===== config.mk =====
export PLATFORM = asap7
export DESIGN_NAME = oam_line_scanner
export DESIGN_NICKNAME = d
export VERILOG_FILES = /design/src/rtl/ppu_pkg.sv /design/src/rtl/sprite_buffer_ram.sv /design/src/rtl/oam_line_scanner.sv
export SDC_FILE = /design/constraint.sdc
export NUM_CORES = 1
export LEC_CHECK = 0
export BUFFER_PORTS_ARGS = -buffer_cell BUFx2_ASAP7_75t_R
export CAP_MARGIN = 20
export CORE_ASPECT_RATIO = 1.4
export CORE_MARGIN = 0.75
export CORE_UTILIZATION = 56
export CORNER = BC
export CTS_CLUSTER_DIAMETER = 20
export DETAILED_ROUTE_END_ITERATION = 8
export GPL_TIMING_DRIVEN = 1
export MAX_ROUTING_LAYER = M5
export PLACE_DENSITY = 0.78
export SETUP_SLACK_MARGIN = 10.0
export SYNTH_ARGS = -nofsm -noshare
export SYNTH_HDL_FRONTEND = slang
export SYNTH_SLANG_ARGS = --single-unit

===== constraint.sdc =====
# times in ps, capacitances in fF
create_clock -name clk_in -period 260 [get_ports clk_in]
set_input_delay 39 -clock clk_in [delete_from_list [all_inputs] [get_ports clk_in]]
set_output_delay 39 -clock clk_in [all_outputs]
set_load 2 [all_outputs]

===== src/rtl/ppu_pkg.sv =====
// ppu_pkg: shared sprite-scan types and constants for the PPU object pipeline
package ppu_pkg;
  typedef struct packed {
    logic [7:0] x;
    logic [7:0] tile;
    logic [7:0] flags;
    logic [3:0] row;
  } sprite_entry_t;
  typedef enum logic [2:0] {
    S_IDLE, S_REQ_Y, S_REQ_X, S_REQ_T, S_REQ_F, S_NEXT, S_DONE
  } scan_state_t;
  localparam int OAM_ENTRY_BYTES = 4;
  localparam int SPRITE_Y_OFFSET = 16;
endpackage


===== src/rtl/sprite_buffer_ram.sv =====
// sprite_buffer_ram: per-line sprite buffer, one write port and one registered read port
module sprite_buffer_ram
  import ppu_pkg::*;
#(
  parameter int DEPTH = 10,
  parameter int AW    = 4
) (
  input  logic          clk_in,
  input  logic          rst_in,
  input  logic          we,
  input  logic [AW-1:0] waddr,
  input  sprite_entry_t wdata,
  input  logic [AW-1:0] raddr,
  output sprite_entry_t rdata
);
  sprite_entry_t mem [DEPTH];
  always_ff @(posedge clk_in)
    if (we) mem[waddr] <= wdata;
  always_ff @(posedge clk_in or posedge rst_in)
    if (rst_in) rdata <= '0;
    else rdata <= mem[raddr];
endmodule


===== src/rtl/oam_line_scanner.sv =====
// oam_line_scanner: walks OAM for one scanline and collects the visible sprites in order
module oam_line_scanner
  import ppu_pkg::*;
#(
  parameter int          NUM_SPRITES = 40,
  parameter int          BUFFER_MAX  = 10,
  parameter logic [15:0] OAM_BASE    = 16'hFE00,
  parameter bit          SKIP_X_ZERO = 1'b1,
  localparam int IW = NUM_SPRITES > 1 ? $clog2(NUM_SPRITES) : 1,
  localparam int CW = $clog2(BUFFER_MAX + 1),
  localparam int RW = BUFFER_MAX > 1 ? $clog2(BUFFER_MAX) : 1
) (
  input  logic          clk_in,
  input  logic          rst_in,
  input  logic          start_in,
  input  logic [7:0]    LY_in,
  input  logic          tall_in,
  output logic [15:0]   addr_out,
  output logic          addr_valid_out,
  input  logic [7:0]    data_in,
  input  logic          data_valid_in,
  output logic          busy_out,
  output logic          done_out,
  output logic [CW-1:0] count_out,
  output logic          overflow_out,
  input  logic [RW-1:0] rd_idx_in,
  output sprite_entry_t rd_entry_out
);
  scan_state_t   state;
  logic [IW-1:0] idx;
  logic [CW-1:0] count;
  logic          ovf, tall, wr_pend;
  logic [8:0]    ly16;
  logic [7:0]    y, x, tile, flags;
  logic [1:0]    off;
  logic [8:0]    y9;
  logic          req, hit, full, last, store;
  sprite_entry_t wdata;
  always_comb begin
    off   = state == S_REQ_X ? 2'd1 : state == S_REQ_T ? 2'd2 : state == S_REQ_F ? 2'd3 : 2'd0;
    req   = state inside {S_REQ_Y, S_REQ_X, S_REQ_T, S_REQ_F};
    y9    = {1'b0, data_in};
    hit   = (y9 <= ly16) && (ly16 < y9 + (tall ? 9'd16 : 9'd8));
    full  = count == CW'(BUFFER_MAX);
    last  = idx == IW'(NUM_SPRITES - 1);
    store = state == S_NEXT && wr_pend && !(SKIP_X_ZERO && x == 8'd0);
    wdata = '{x: x, tile: tile, flags: flags, row: 4'(ly16 - {1'b0, y})};
  end
  assign addr_out       = req ? OAM_BASE + 16'({idx, off}) : 16'd0;
  assign addr_valid_out = req;
  assign busy_out       = state != S_IDLE && state != S_DONE;
  assign done_out       = state == S_DONE;
  assign count_out      = count;
  assign overflow_out   = ovf;
  always_ff @(posedge clk_in or posedge rst_in) begin
    if (rst_in) begin
      state   <= S_IDLE;
      idx     <= '0;
      count   <= '0;
      ovf     <= 1'b0;
      tall    <= 1'b0;
      wr_pend <= 1'b0;
      ly16    <= '0;
      y       <= '0;
      x       <= '0;
      tile    <= '0;
      flags   <= '0;
    end else begin
      case (state)
        S_IDLE: if (start_in) begin
          ly16  <= {1'b0, LY_in} + 9'(SPRITE_Y_OFFSET);
          tall  <= tall_in;
          idx   <= '0;
          count <= '0;
          ovf   <= 1'b0;
          state <= S_REQ_Y;
        end
        S_REQ_Y: if (data_valid_in) begin
          y     <= data_in;
          ovf   <= ovf | (hit && full);
          state <= hit && !full ? S_REQ_X : S_NEXT;
        end
        S_REQ_X: if (data_valid_in) begin
          x     <= data_in;
          state <= S_REQ_T;
        end
        // 8x16 sprites address the tile pair through the even index
        S_REQ_T: if (data_valid_in) begin
          tile  <= tall ? {data_in[7:1], 1'b0} : data_in;
          state <= S_REQ_F;
        end
        S_REQ_F: if (data_valid_in) begin
          flags   <= data_in;
          wr_pend <= 1'b1;
          state   <= S_NEXT;
        end
        S_NEXT: begin
          wr_pend <= 1'b0;
          count   <= store ? count + CW'(1) : count;
          idx     <= last ? idx : idx + IW'(1);
          state   <= last ? S_DONE : S_REQ_Y;
        end
        S_DONE:  state <= S_IDLE;
        default: state <= S_IDLE;
      endcase
    end
  end
  sprite_buffer_ram #(.DEPTH(BUFFER_MAX), .AW(RW)) u_buf (
    .clk_in (clk_in),
    .rst_in (rst_in),
    .we     (store),
    .waddr  (RW'(count)),
    .wdata  (wdata),
    .raddr  (rd_idx_in),
    .rdata  (rd_entry_out)
  );
endmodule


==> impl_summary.txt, run 1 <==
----------------------------------------------------
[CTS]
  Clock tree root driver cell ... BUFx8
  Number of buffers created by CTS ... 18
  Clock tree from TritonCTS ... done
  Clk pin slew, worst setup/hold paths ... ~16 ps
  H-tree levels ... 1
  Maximum buffer depth of the clock tree ... 3
  Worst-Skew Late Latency ... just under 70 ps
  Clock net sink count ... 361

[Synthesis]
  Syn Std Cell Area ... 253 um^2
  Share of the synthesized area in the top cell type ... 0.322
  Cell type contributing the most total cell area after synthesis ... DFFHQNx1
  List of most frequent post-synthesis cells ... DFFHQNx1 (280), NAND2x1 (274), INVx1 (201)
  Sequential share of the synthesized area ... 0.444
  Synthesized instance count ... just under 2,000
  Most common flop cell mapped by yosys ... DFFHQNx1
  Number of library cell types mapped by synthesis ... 36
  Most frequently used cell type in the post-synthesis netlist ... DFFHQNx1
  Mean area per synthesized cell ... 0.130 um^2
  Register bit total from synthesis ... around 360
  Largest cells by area after synthesis ... DFFHQNx1 (32%), DFFASRHQNx1 (12%), NAND2x1 (9.5%)
  Synthesis warning total ... 1
  Async S/R FF share, synth ... 0.224

[STA]
  Minimum hold slack ... 4.34 ps
  Crit path time final ... about 260 ps
  Worst slew pin tran ... approximately 130 ps
  Worst slew margin relative to its limit ... 0.589
  Achievable frequency ... 3780 MHz
  Worst clock skew ... slightly below 7 ps
  Setup Viol. Count Final ... 8
  Max-slew violations ... 0
  Final clock period utilization by the worst path ... 1.02
  RSZ-0062 raised after global routing ... true
  Number of hold violations in the final report ... 0
  Post-route worst setup slack ... -4.23 ps

[Placement]
  Placer Congestion ... approximately 0.62
  Inst Count DP ... 2,190
  Pre-CTS setup slack ... between 4 and 5 ps
  Detailed placer's ending HPWL ... 3360 um
  Count of buffers from port buffering ... 75

[Pwr]
  Reported leakage power ... between 150 and 200 nW
  Peak supply drop ... roughly 9200 uV
  PD cells ... 24,300 nW/um^2

[Floorplanning]
  Row cnt ... 92
  Count of pins on the block boundary ... 77
  Floorplan Core Area ... about 450 um^2
  Die span in x ... 19.5 um
  Die Outline Area ... 519 um^2
  Vert. Die Dim ... roughly 27 um
  Initial standard-cell utilization of the core ... 0.569

[Routing]
  Wire length on M4 ... ~420 um
  DRC marker count from the first detailed-route iteration ... about 380
  M2 routed wirelength after detailed routing ... between 1500 and 2000 um
  M3 routed WL ... around 2700 um
  Via/cell ratio ... 7.43
  WL final ... 5080 um
  Detail Route Antenna Nets ... 0
  Total iterations of the first detailed-routing run ... 4
  Vias ... between 15,000 and 20,000
  DRC violation count after routing ... 0
  Avg WL per Cell ... between 2 and 2.5 um

[Global route]
  Vias in the first global route ... 15,365
  Maximum number of pins on one net before global-route repair ... 40
  Remaining Overflow, GRT ... 0
  Wire length of the first global-routing pass ... around 7800 um
  Global-route usage over all layers ... 0.148

[Critical path]
  Startpoint kind of the worst setup timing path ... flop
  Crit path required time ... around 310 ps
  Kind of critical path ... reg -> reg
  Arrival time at the worst endpoint ... about 320 ps
  Worst-path fanout max ... 8
  Setup crit end kind ... flop
  R2r setup slk ... -4 ps

[Final layout]
  Area overhead of the layout relative to synthesis ... 10.1%
  Sequential cell area ... between 100 and 150 um^2
  # fillers ... 2,263
  Area occupied by multi-input gates ... ~120 um^2
  Number of antenna diodes ... 0
  Final Instance Count excl. Fillers ... between 2,000 and 2,500
  Nets ... between 2,000 and 2,500
  Proportion of layout cells with a drive suffix above 1 ... 0.336

[Hold path]
  Path category of the worst min-delay check ... in -> async

[Status]
  Outcome ... finished, violations left
  Violations in the final reports ... setup timing

[Flow run]
  MaxCap Viol Count ... 0

----------------------------------------------------
[per-stage QoR]
step                      power (mW)   util  instance area (um^2)  TNS (ps)
after floorplan                 4.87      -                   257         0
after global placement          5.14  0.591                   263         0
after detailed placement        5.17  0.591                   263         0
after CTS                       6.74  0.615                   274     -28.6
after global routing            6.93  0.626                   279      -107
final                           6.76  0.626                   279     -21.2
[cell type report]
cell class / count / share of cell area
flip-flops and latches: 361 / 0.403
multi-input cells: 1207 / 0.436
clock buffers: 27 / 0.0255
well taps: 184 / 0.0192
clock inverters: 5 / 0.00235
tie cells: 82 / 0.0129
inverters: 202 / 0.0320
repair buffers: 200 / 0.0691
[cell usage in the layout, fill, tap and decap left out, types with 39 or more instances in the layout]
| cell | synthesis | final |
|---|---|---|
| AND2x2 | 134 | 95 |
| AND2x4 | 0 | 39 |
| AND3x1 | 82 | 80 |
| AO21x1 | 87 | 87 |
| AOI21x1 | 153 | 153 |
| BUFx2 | 153 | 89 |
| BUFx3 | 20 | 72 |
| DFFASRHQNx1 | 81 | 81 |
| DFFHQNx1 | 280 | 280 |
| INVx1 | 201 | 199 |
| NAND2x1 | 274 | 270 |
| NOR2x1 | 43 | 42 |
| OA211x2 | 116 | 116 |
| OA21x2 | 166 | 166 |
| OR3x1 | 73 | 73 |
| TIEHIx1 | 1 | 81 |
[what timing repair did]
item / 4_1_cts / 5_1_grt
hold buffers: 24 / 0
gates resized for setup: 36 / 74
cloned: 1 / 6
endpoints found under the setup margin: 17 / 140
endpoints found under the hold margin: 40 / 0
setup buffers: 3 / 12
pin swaps: 4 / 39
[per-layer routing]
layer / global-route usage / part of all wire
M2: 0.264 / 0.37
M3: 0.256 / 0.53
M4: 0.0157 / 0.083
M5: 0.0129 / 0.010
M6: - / 0
M7: - / 0
[power by group]
part	switching [mW]	internal [mW]
Sequential	0.468	2.68
Combinational	1.06	1.05
Clock	0.733	0.777
[state kept, by name (all words and copies together), names as in the netlist]
| register | cells |
|---|---|
| u_buf.mem | 280 |
| u_buf.rdata | 28 |
| ly16 | 9 |
| flags | 8 |
| tile | 8 |
| x | 8 |
| idx | 6 |
| count_out | 4 |
| y | 4 |
| state | 3 |
| overflow_out | 1 |
| tall | 1 |
| wr_pend | 1 |
[cells by family (layout without fill, tap and decap cells)]
logic type,after synthesis,in the layout,synth area share
other cells,2,82,0.000345
buf+inv,376,434,0.0865
simple gates,639,640,0.222
flops,361,361,0.444
compound gates,546,546,0.234
xor+xnor,17,17,0.0108
fa+ha+maj,4,4,0.00265
[final timing paths]
path,endpoint,cells after the start,start
min reg2reg,u_buf.mem[0][23],1,u_buf.mem[0][23]
max,u_buf.mem[8][8],10,state[1]
max reg2reg,u_buf.mem[8][8],10,state[1]
min in group clk_in,ly16[4],4,LY_in[4]
max in group asynchronous,flags[0],4,rst_in
min,ly16[4],3,rst_in
[worst max-delay path, stage by stage (launching register included)]
cell and delay [ps]:
DFFASRHQNx1 47, BUFx3 17, INVx3 5, OR3x1 23, OR3x2 33, OR2x2 22, OR4x1 33, BUFx3 19
BUFx12f 13, AND2x2 21, AOI21x1 8
Note: power is estimated with default switching activity, not from simulation.
==> run 2: changes to the inputs <==
Settings changed: SKIP_LAST_GASP from default to 1.
==> impl_summary.txt, run 2 (same netlist as run 1, synthesis figures left out) <==
----------------------------------------------------
[Final layout]
  Number of antenna diodes ... 0 (unchanged)
  Commonest non-fill, non-tap cells in the layout ... DFFHQNx1 (280), NAND2x1 (273), INVx1 (199)
  Area overhead of the layout relative to synthesis ... 9.91%
  # fillers ... 2,267 (+0.18%)
  Final instance area ... 278 um^2 (-0.18%)
  Proportion of layout cells with a drive suffix above 1 ... 0.335 (-0.000486)
  Largest registers ... u_buf.mem: 280 flops, u_buf.rdata: 28 flops, ly16: 9 flops
  Max reg flops ... 280 (unchanged)
  Nets ... 2,105 (+0.29%)
  Register bank with the most flops ... u_buf.mem
  Leading cell type in the layout, fill and taps excluded ... DFFHQNx1

[Hold path]
  Path category of the worst min-delay check ... in -> async

[STA]
  Worst slew pin tran ... 135 ps (+3.05 ps)
  Worst clock skew ... 7.05 ps (+0.149 ps)
  Number of hold violations in the final report ... 0 (unchanged)
  RSZ-0062 raised after global routing ... true
  Crit path time final ... 263 ps (-1.32 ps)
  Max-slew violations ... 0 (unchanged)
  Final clock period utilization by the worst path ... 1.01 (-0.00507)
  Post-route worst setup slack ... -2.91 ps (+1.32 ps)
  Achievable frequency ... 3800 MHz (+0.50%)
  Worst slew margin relative to its limit ... 0.580 (-0.00953)
  Setup Viol. Count Final ... 6 (-2)

[Critical path]
  Setup crit end kind ... flop
  Arrival time at the worst endpoint ... 315 ps (-4 ps)
  Kind of critical path ... reg -> reg
  Worst-path fanout max ... 8 (unchanged)
  Cell type with the highest occurrence count on the critical path ... BUFx3
  Crit path required time ... 312 ps (-3 ps)
  Number of buffer and inverter stages on the critical path ... 4 (unchanged)
  Slowest cell delay on critical path ... 47 ps (about the same)
  Cell type of the slowest stage on the worst timing path ... DFFASRHQNx1
  List of cells traversed by the critical path ... BUFx3 > INVx3 > OR3x1 > OR3x2 > OR2x2 > OR4x1 > BUFx3 > BUFx12f > AND2x4 > AOI21x1
  CP top delay family ... simple AND/OR/NAND/NOR gates
  Startpoint kind of the worst setup timing path ... flop

[CTS]
  Clock tree from TritonCTS ... done
  Worst-Skew Late Latency ... 68 ps (about the same)
  Number of buffers created by CTS ... 18 (unchanged)
  Clock net sink count ... 361 (unchanged)
  Maximum buffer depth of the clock tree ... 3 (unchanged)
  Clk pin slew, worst setup/hold paths ... 15 ps (about the same)
  Clock tree root driver cell ... BUFx8
  H-tree levels ... 1 (unchanged)

[Routing]
  Vias ... 16,821 (-0.22%)
  DRC violation count after routing ... 0 (unchanged)
  Total iterations of the first detailed-routing run ... 4 (unchanged)
  Detail Route Antenna Nets ... 0 (unchanged)
  DRC marker count from the first detailed-route iteration ... 397 (+5.9%)
  WL final ... 5090 um (+0.18%)
  Avg WL per Cell ... 2.24 um (about the same)
  Via/cell ratio ... 7.40 (-0.48%)

[Floorplanning]
  Row cnt ... 92 (unchanged)
  Count of pins on the block boundary ... 77 (unchanged)
  Vert. Die Dim ... 26.7 um (unchanged)
  Die span in x ... 19.5 um (unchanged)
  Die Outline Area ... 519 um^2 (unchanged)
  Initial standard-cell utilization of the core ... 0.569 (unchanged)
  Floorplan Core Area ... 445 um^2 (unchanged)

[Placement]
  Standard cell area after detailed placement ... 263 um^2 (unchanged)
  Placer Congestion ... 0.618 (unchanged)
  Count of buffers from port buffering ... 75 (unchanged)
  Detailed placer's ending HPWL ... 3360 um (unchanged)
  Pre-CTS setup slack ... 4.98 ps (unchanged)

[Pwr]
  Clk pwr share ... 0.223 (about the same)
  Reported leakage power ... 188 nW (-0.41%)
  Cell-internal power ... 4.51 mW (+0.12%)
  Comb pwr share ... 0.313 (about the same)
  Net switching power ... 2.27 mW (+0.12%)
  PD cells ... 24,300 nW/um^2 (+0.30%)
  Switching fraction of total power ... 0.335 (about the same)
  Portion of total power attributed to sequential cells ... 0.464 (about the same)
  Peak supply drop ... 9460 uV (+2.8%)

[Status]
  Violations in the final reports ... setup timing
  Outcome ... finished, violations left

[Global route]
  Global-route usage over all layers ... 0.148 (about the same)
  Remaining Overflow, GRT ... 0 (unchanged)
  Wire length of the first global-routing pass ... 7760 um (about the same)
  Vias in the first global route ... 15,368 (+0.020%)
  Maximum number of pins on one net before global-route repair ... 40 (unchanged)

[Flow run]
  MaxCap Viol Count ... 0 (unchanged)

----------------------------------------------------
run 2: cell types whose count changed in the layout (fill, tap and decap cells not counted), sizes merged:
cell  delta
BUF      +6
run 2: final cells by class:
type	count	area, um^2	share of cell area
tie cells	82	3.59	0.0129
inverters	202	8.94	0.0321
clock inverters	5	0.656	0.00236
clock buffers	27	7.10	0.0255
well taps	184	5.37	0.0193
flip-flops and latches	361	112	0.404
repair buffers	206	19.7	0.0708
multi-input cells	1207	121	0.434
run 2: path summary, 6_finish.rpt:
kind,cells after the start,endpoint,slack (ps),start
min,3,ly16[4],3,rst_in
max reg2reg,10,u_buf.mem[8][9],-3,state[1]
max,10,u_buf.mem[8][9],-3,state[1]
max in group asynchronous,4,flags[0],188,rst_in
min reg2reg,1,u_buf.mem[0][16],36,u_buf.mem[0][16]
min in group clk_in,4,ly16[4],4,LY_in[4]
run 2: what timing repair did:
item | CTS | global route
hold buffers | 24 | 0
setup buffers | 3 | 16
pin swaps | 2 | 8
endpoints found under the setup margin | 17 | 140
gates cloned | 1 | 8
hold endpoints to repair | 40 | 0
resized for setup | 34 | 57
run 2: power groups by stage:
| stage | clock [mW] | sequential, mW | combinational, mW |
|---|---|---|---|
| floorplan | 0 | 2.99 | 1.88 |
| global placement | 0 | 3.21 | 1.93 |
| finish | 1.51 | 3.14 | 2.12 |
| detailed placement | 0 | 3.21 | 1.96 |
| CTS | 1.51 | 3.14 | 2.08 |
| global route | 1.56 | 3.16 | 2.20 |
run 2: worst register-to-register path: stages (launching register included):
cell         delay (ps)
DFFASRHQNx1          47
BUFx3                18
INVx3                 5
OR3x1                23
OR3x2                32
OR2x2                23
OR4x1                33
BUFx3                19
BUFx12f              13
AND2x4               26
AOI21x1               8
run 2: stage by stage:
step / setup TNS, ps / total power, mW / hold slack [ps] / cells / utilization
after global routing: -82.5 / 6.93 / 2.18 / 2274 / 0.625
after detailed placement: 0 / 5.17 / 36.2 / 2190 / 0.591
final: -6.57 / 6.77 / 3.45 / 2274 / 0.625
after CTS: -28.6 / 6.74 / 0.480 / 2250 / 0.615
after global placement: 0 / 5.14 / 36.0 / 2190 / 0.591
after floorplan: 0 / 4.87 / 35.2 / 2025 / -
run 2: layer usage:
| layer | wire, um | global-route usage | vias up |
|---|---|---|---|
| M3 | 2720 | 0.256 | 861 |
| M4 | 422 | 0.0157 | 35 |
| M1 | - | - | 6528 |
| M2 | 1890 | 0.264 | 9397 |
| M6 | 0 | - | 0 |
| M7 | 0 | - | - |
| M5 | 47 | 0.0129 | 0 |
==> run 3: changes to the inputs <==
Settings changed: CORE_ASPECT_RATIO 1.4 to default.
==> impl_summary.txt, run 3 (same netlist as run 1, synthesis figures left out) <==
----------------------------------------------------
[Routing]
  M3 routed WL ... 2750 um (+1.2%)
  Avg WL per Cell ... 2.39 um (+6.6%)
  Via/cell ratio ... 7.62 (+3.1%)
  WL final ... 5540 um (+8.9%)
  DRC marker count from the first detailed-route iteration ... 383 (-3.5%)
  Vias ... 17,710 (+5.3%)
  Wire length on M4 ... 666 um (+58%)
  Detail Route Antenna Nets ... 0 (unchanged)
  M2 routed wirelength after detailed routing ... 2000 um (+5.5%)
  Total iterations of the first detailed-routing run ... 4 (unchanged)
  DRC violation count after routing ... 0 (unchanged)

[CTS]
  Number of buffers created by CTS ... 42 (+24)
  Clk pin slew, worst setup/hold paths ... 12 ps (-3 ps)
  Clock tree from TritonCTS ... done
  Maximum buffer depth of the clock tree ... 3 (unchanged)
  Clock tree root driver cell ... BUFx4
  H-tree levels ... 2 (+1)
  Clock net sink count ... 361 (unchanged)
  Worst-Skew Late Latency ... 77 ps (+9 ps)

[STA]
  Worst slew margin relative to its limit ... 0.553 (-0.0267)
  Crit path time final ... 264 ps (+1.27 ps)
  Setup Viol. Count Final ... 12 (+6)
  Max-slew violations ... 0 (unchanged)
  Minimum hold slack ... 4.92 ps (+1.47 ps)
  Final clock period utilization by the worst path ... 1.02 (+0.00490)
  RSZ-0062 raised after global routing ... true
  Worst clock skew ... 5.34 ps (-1.71 ps)
  Post-route worst setup slack ... -4.18 ps (-1.27 ps)
  Number of hold violations in the final report ... 0 (unchanged)
  Worst slew pin tran ... 143 ps (+8.55 ps)
  Achievable frequency ... 3790 MHz (-0.48%)

[Final layout]
  Max reg flops ... 280 (unchanged)
  Utilization after layout ... 0.638 (+0.0130)
  Commonest non-fill, non-tap cells in the layout ... DFFHQNx1 (280), NAND2x1 (266), INVx1 (198)
  Proportion of layout cells with a drive suffix above 1 ... 0.366 (+0.0305)
  Final Instance Count excl. Fillers ... 2,323 (+2.2%)
  Largest registers ... u_buf.mem: 280 flops, u_buf.rdata: 28 flops, ly16: 9 flops
  Area overhead of the layout relative to synthesis ... 12.6%
  Register bank with the most flops ... u_buf.mem
  Leading cell type in the layout, fill and taps excluded ... DFFHQNx1
  Number of antenna diodes ... 0 (unchanged)
  Nets ... 2,162 (+2.7%)

[Critical path]
  Arrival time at the worst endpoint ... 225 ps (-90 ps)
  Worst-path fanout max ... 8 (unchanged)
  Kind of critical path ... reg -> out
  Startpoint kind of the worst setup timing path ... flop
  Crit path required time ... 221 ps (-91 ps)
  Cell type with the highest occurrence count on the critical path ... BUFx6f
  Setup crit end kind ... output pin
  Slowest cell delay on critical path ... 46 ps (-2 ps)
  Cell type of the slowest stage on the worst timing path ... DFFASRHQNx1
  List of cells traversed by the critical path ... BUFx6f > AND2x4 > XNOR2x2 > INVx4 > BUFx6f

[Global route]
  Vias in the first global route ... 15,531 (+1.1%)
  Maximum number of pins on one net before global-route repair ... 74 (+85%)
  Remaining Overflow, GRT ... 0 (unchanged)
  Wire length of the first global-routing pass ... 8050 um (+3.7%)
  Global-route usage over all layers ... 0.159 (+0.0101)

[Placement]
  Count of buffers from port buffering ... 75 (unchanged)
  Placer Congestion ... 0.594 (-3.9%)
  Inst Count DP ... 2,157 (-1.5%)
  Detailed placer's ending HPWL ... 3380 um (+0.70%)

[Floorplanning]
  Initial standard-cell utilization of the core ... 0.567 (-0.00204)
  Die span in x ... 22.8 um (+17%)
  Row cnt ... 78 (-15%)
  Count of pins on the block boundary ... 77 (unchanged)
  Floorplan Core Area ... 447 um^2 (+0.36%)
  Vert. Die Dim ... 22.8 um (-15%)
  Die Outline Area ... 518 um^2 (-0.18%)

[Pwr]
  Peak supply drop ... 8850 uV (-6.4%)
  PD cells ... 24,600 nW/um^2 (+1.2%)
  Reported leakage power ... 196 nW (+3.9%)
  Power, Total ... 7.02 mW (+3.6%)

[Status]
  Outcome ... finished, violations left
  Violations in the final reports ... setup timing

[Hold path]
  Path category of the worst min-delay check ... in -> async

[Flow run]
  MaxCap Viol Count ... 0 (unchanged)

----------------------------------------------------
-- run 3: cell count changes in the layout (fill, tap and decap cells not counted), sizes merged --
cell | before | now
INV | 206 | 203
BUF | 233 | 314
OR4 | 5 | 6
CKINVDC | 1 | 0
OR3 | 75 | 74
-- run 3: path summary, 6_finish.rpt --
check | startpoint | depth (start not counted) | slack (ps) | end
setup / recovery | state[0] | 5 | -4 | addr_out[14]
hold / removal | rst_in | 4 | 5 | ly16[7]
setup reg to reg | state[1] | 12 | -2 | u_buf.mem[9][8]
hold reg to reg | u_buf.mem[0][15] | 1 | 36 | u_buf.mem[0][15]
max in group asynchronous | rst_in | 5 | 191 | y[0]
min in group clk_in | start_in | 5 | 5 | state[0]
-- run 3: report_power, final --
part / internal, mW / switching, mW / leakage (nW)
clock network: 0.947 / 0.750 / 8.40
logic: 1.08 / 1.09 / 138
registers: 2.69 / 0.473 / 49.4
total: 4.71 / 2.31 / 196
-- run 3: worst max-delay path: cells and delay by family (launching register included) --
kind          cells  cell delay, ps
xor+xnor          1              37
buf+inv           3              50
flops             1              46
simple gates      1              14
-- run 3: area by class of cell --
cell class | count | area [um^2]
clock inverter | 1 | 0.0729
sequential | 361 | 112
multi-input combinational | 1207 | 121
tie | 82 | 3.59
clock buffer | 75 | 10.2
inverter | 202 | 8.94
timing repair buffer | 239 | 24.9
tap | 156 | 4.55
fill | 2257 | 162
-- run 3: per-stage QoR --
stage | area, um^2 | setup TNS (ps) | setup slack [ps]
after floorplan | 257 | 0 | 9.75
after global routing | 285 | -203 | -12.7
after global placement | 262 | 0 | 10.2
after CTS | 277 | -52.8 | -6.06
after detailed placement | 262 | 0 | 9.85
final | 285 | -36.0 | -4.18
-- run 3: metal layers --
layer	up-vias	GRT usage	share of wire
M1	6664	-	-
M2	9831	0.295	0.36
M3	1099	0.250	0.50
M4	116	0.0254	0.12
M5	0	0.0231	0.022
M6	0	-	0
M7	-	-	0
-- run 3: timing repair --
item,in CTS,in global routing
resized for setup,40,92
setup buffers,9,18
hold endpoints to repair,63,2
setup endpoints to repair,20,221
pin swaps,6,14
gates cloned,2,21
hold buffers,39,2
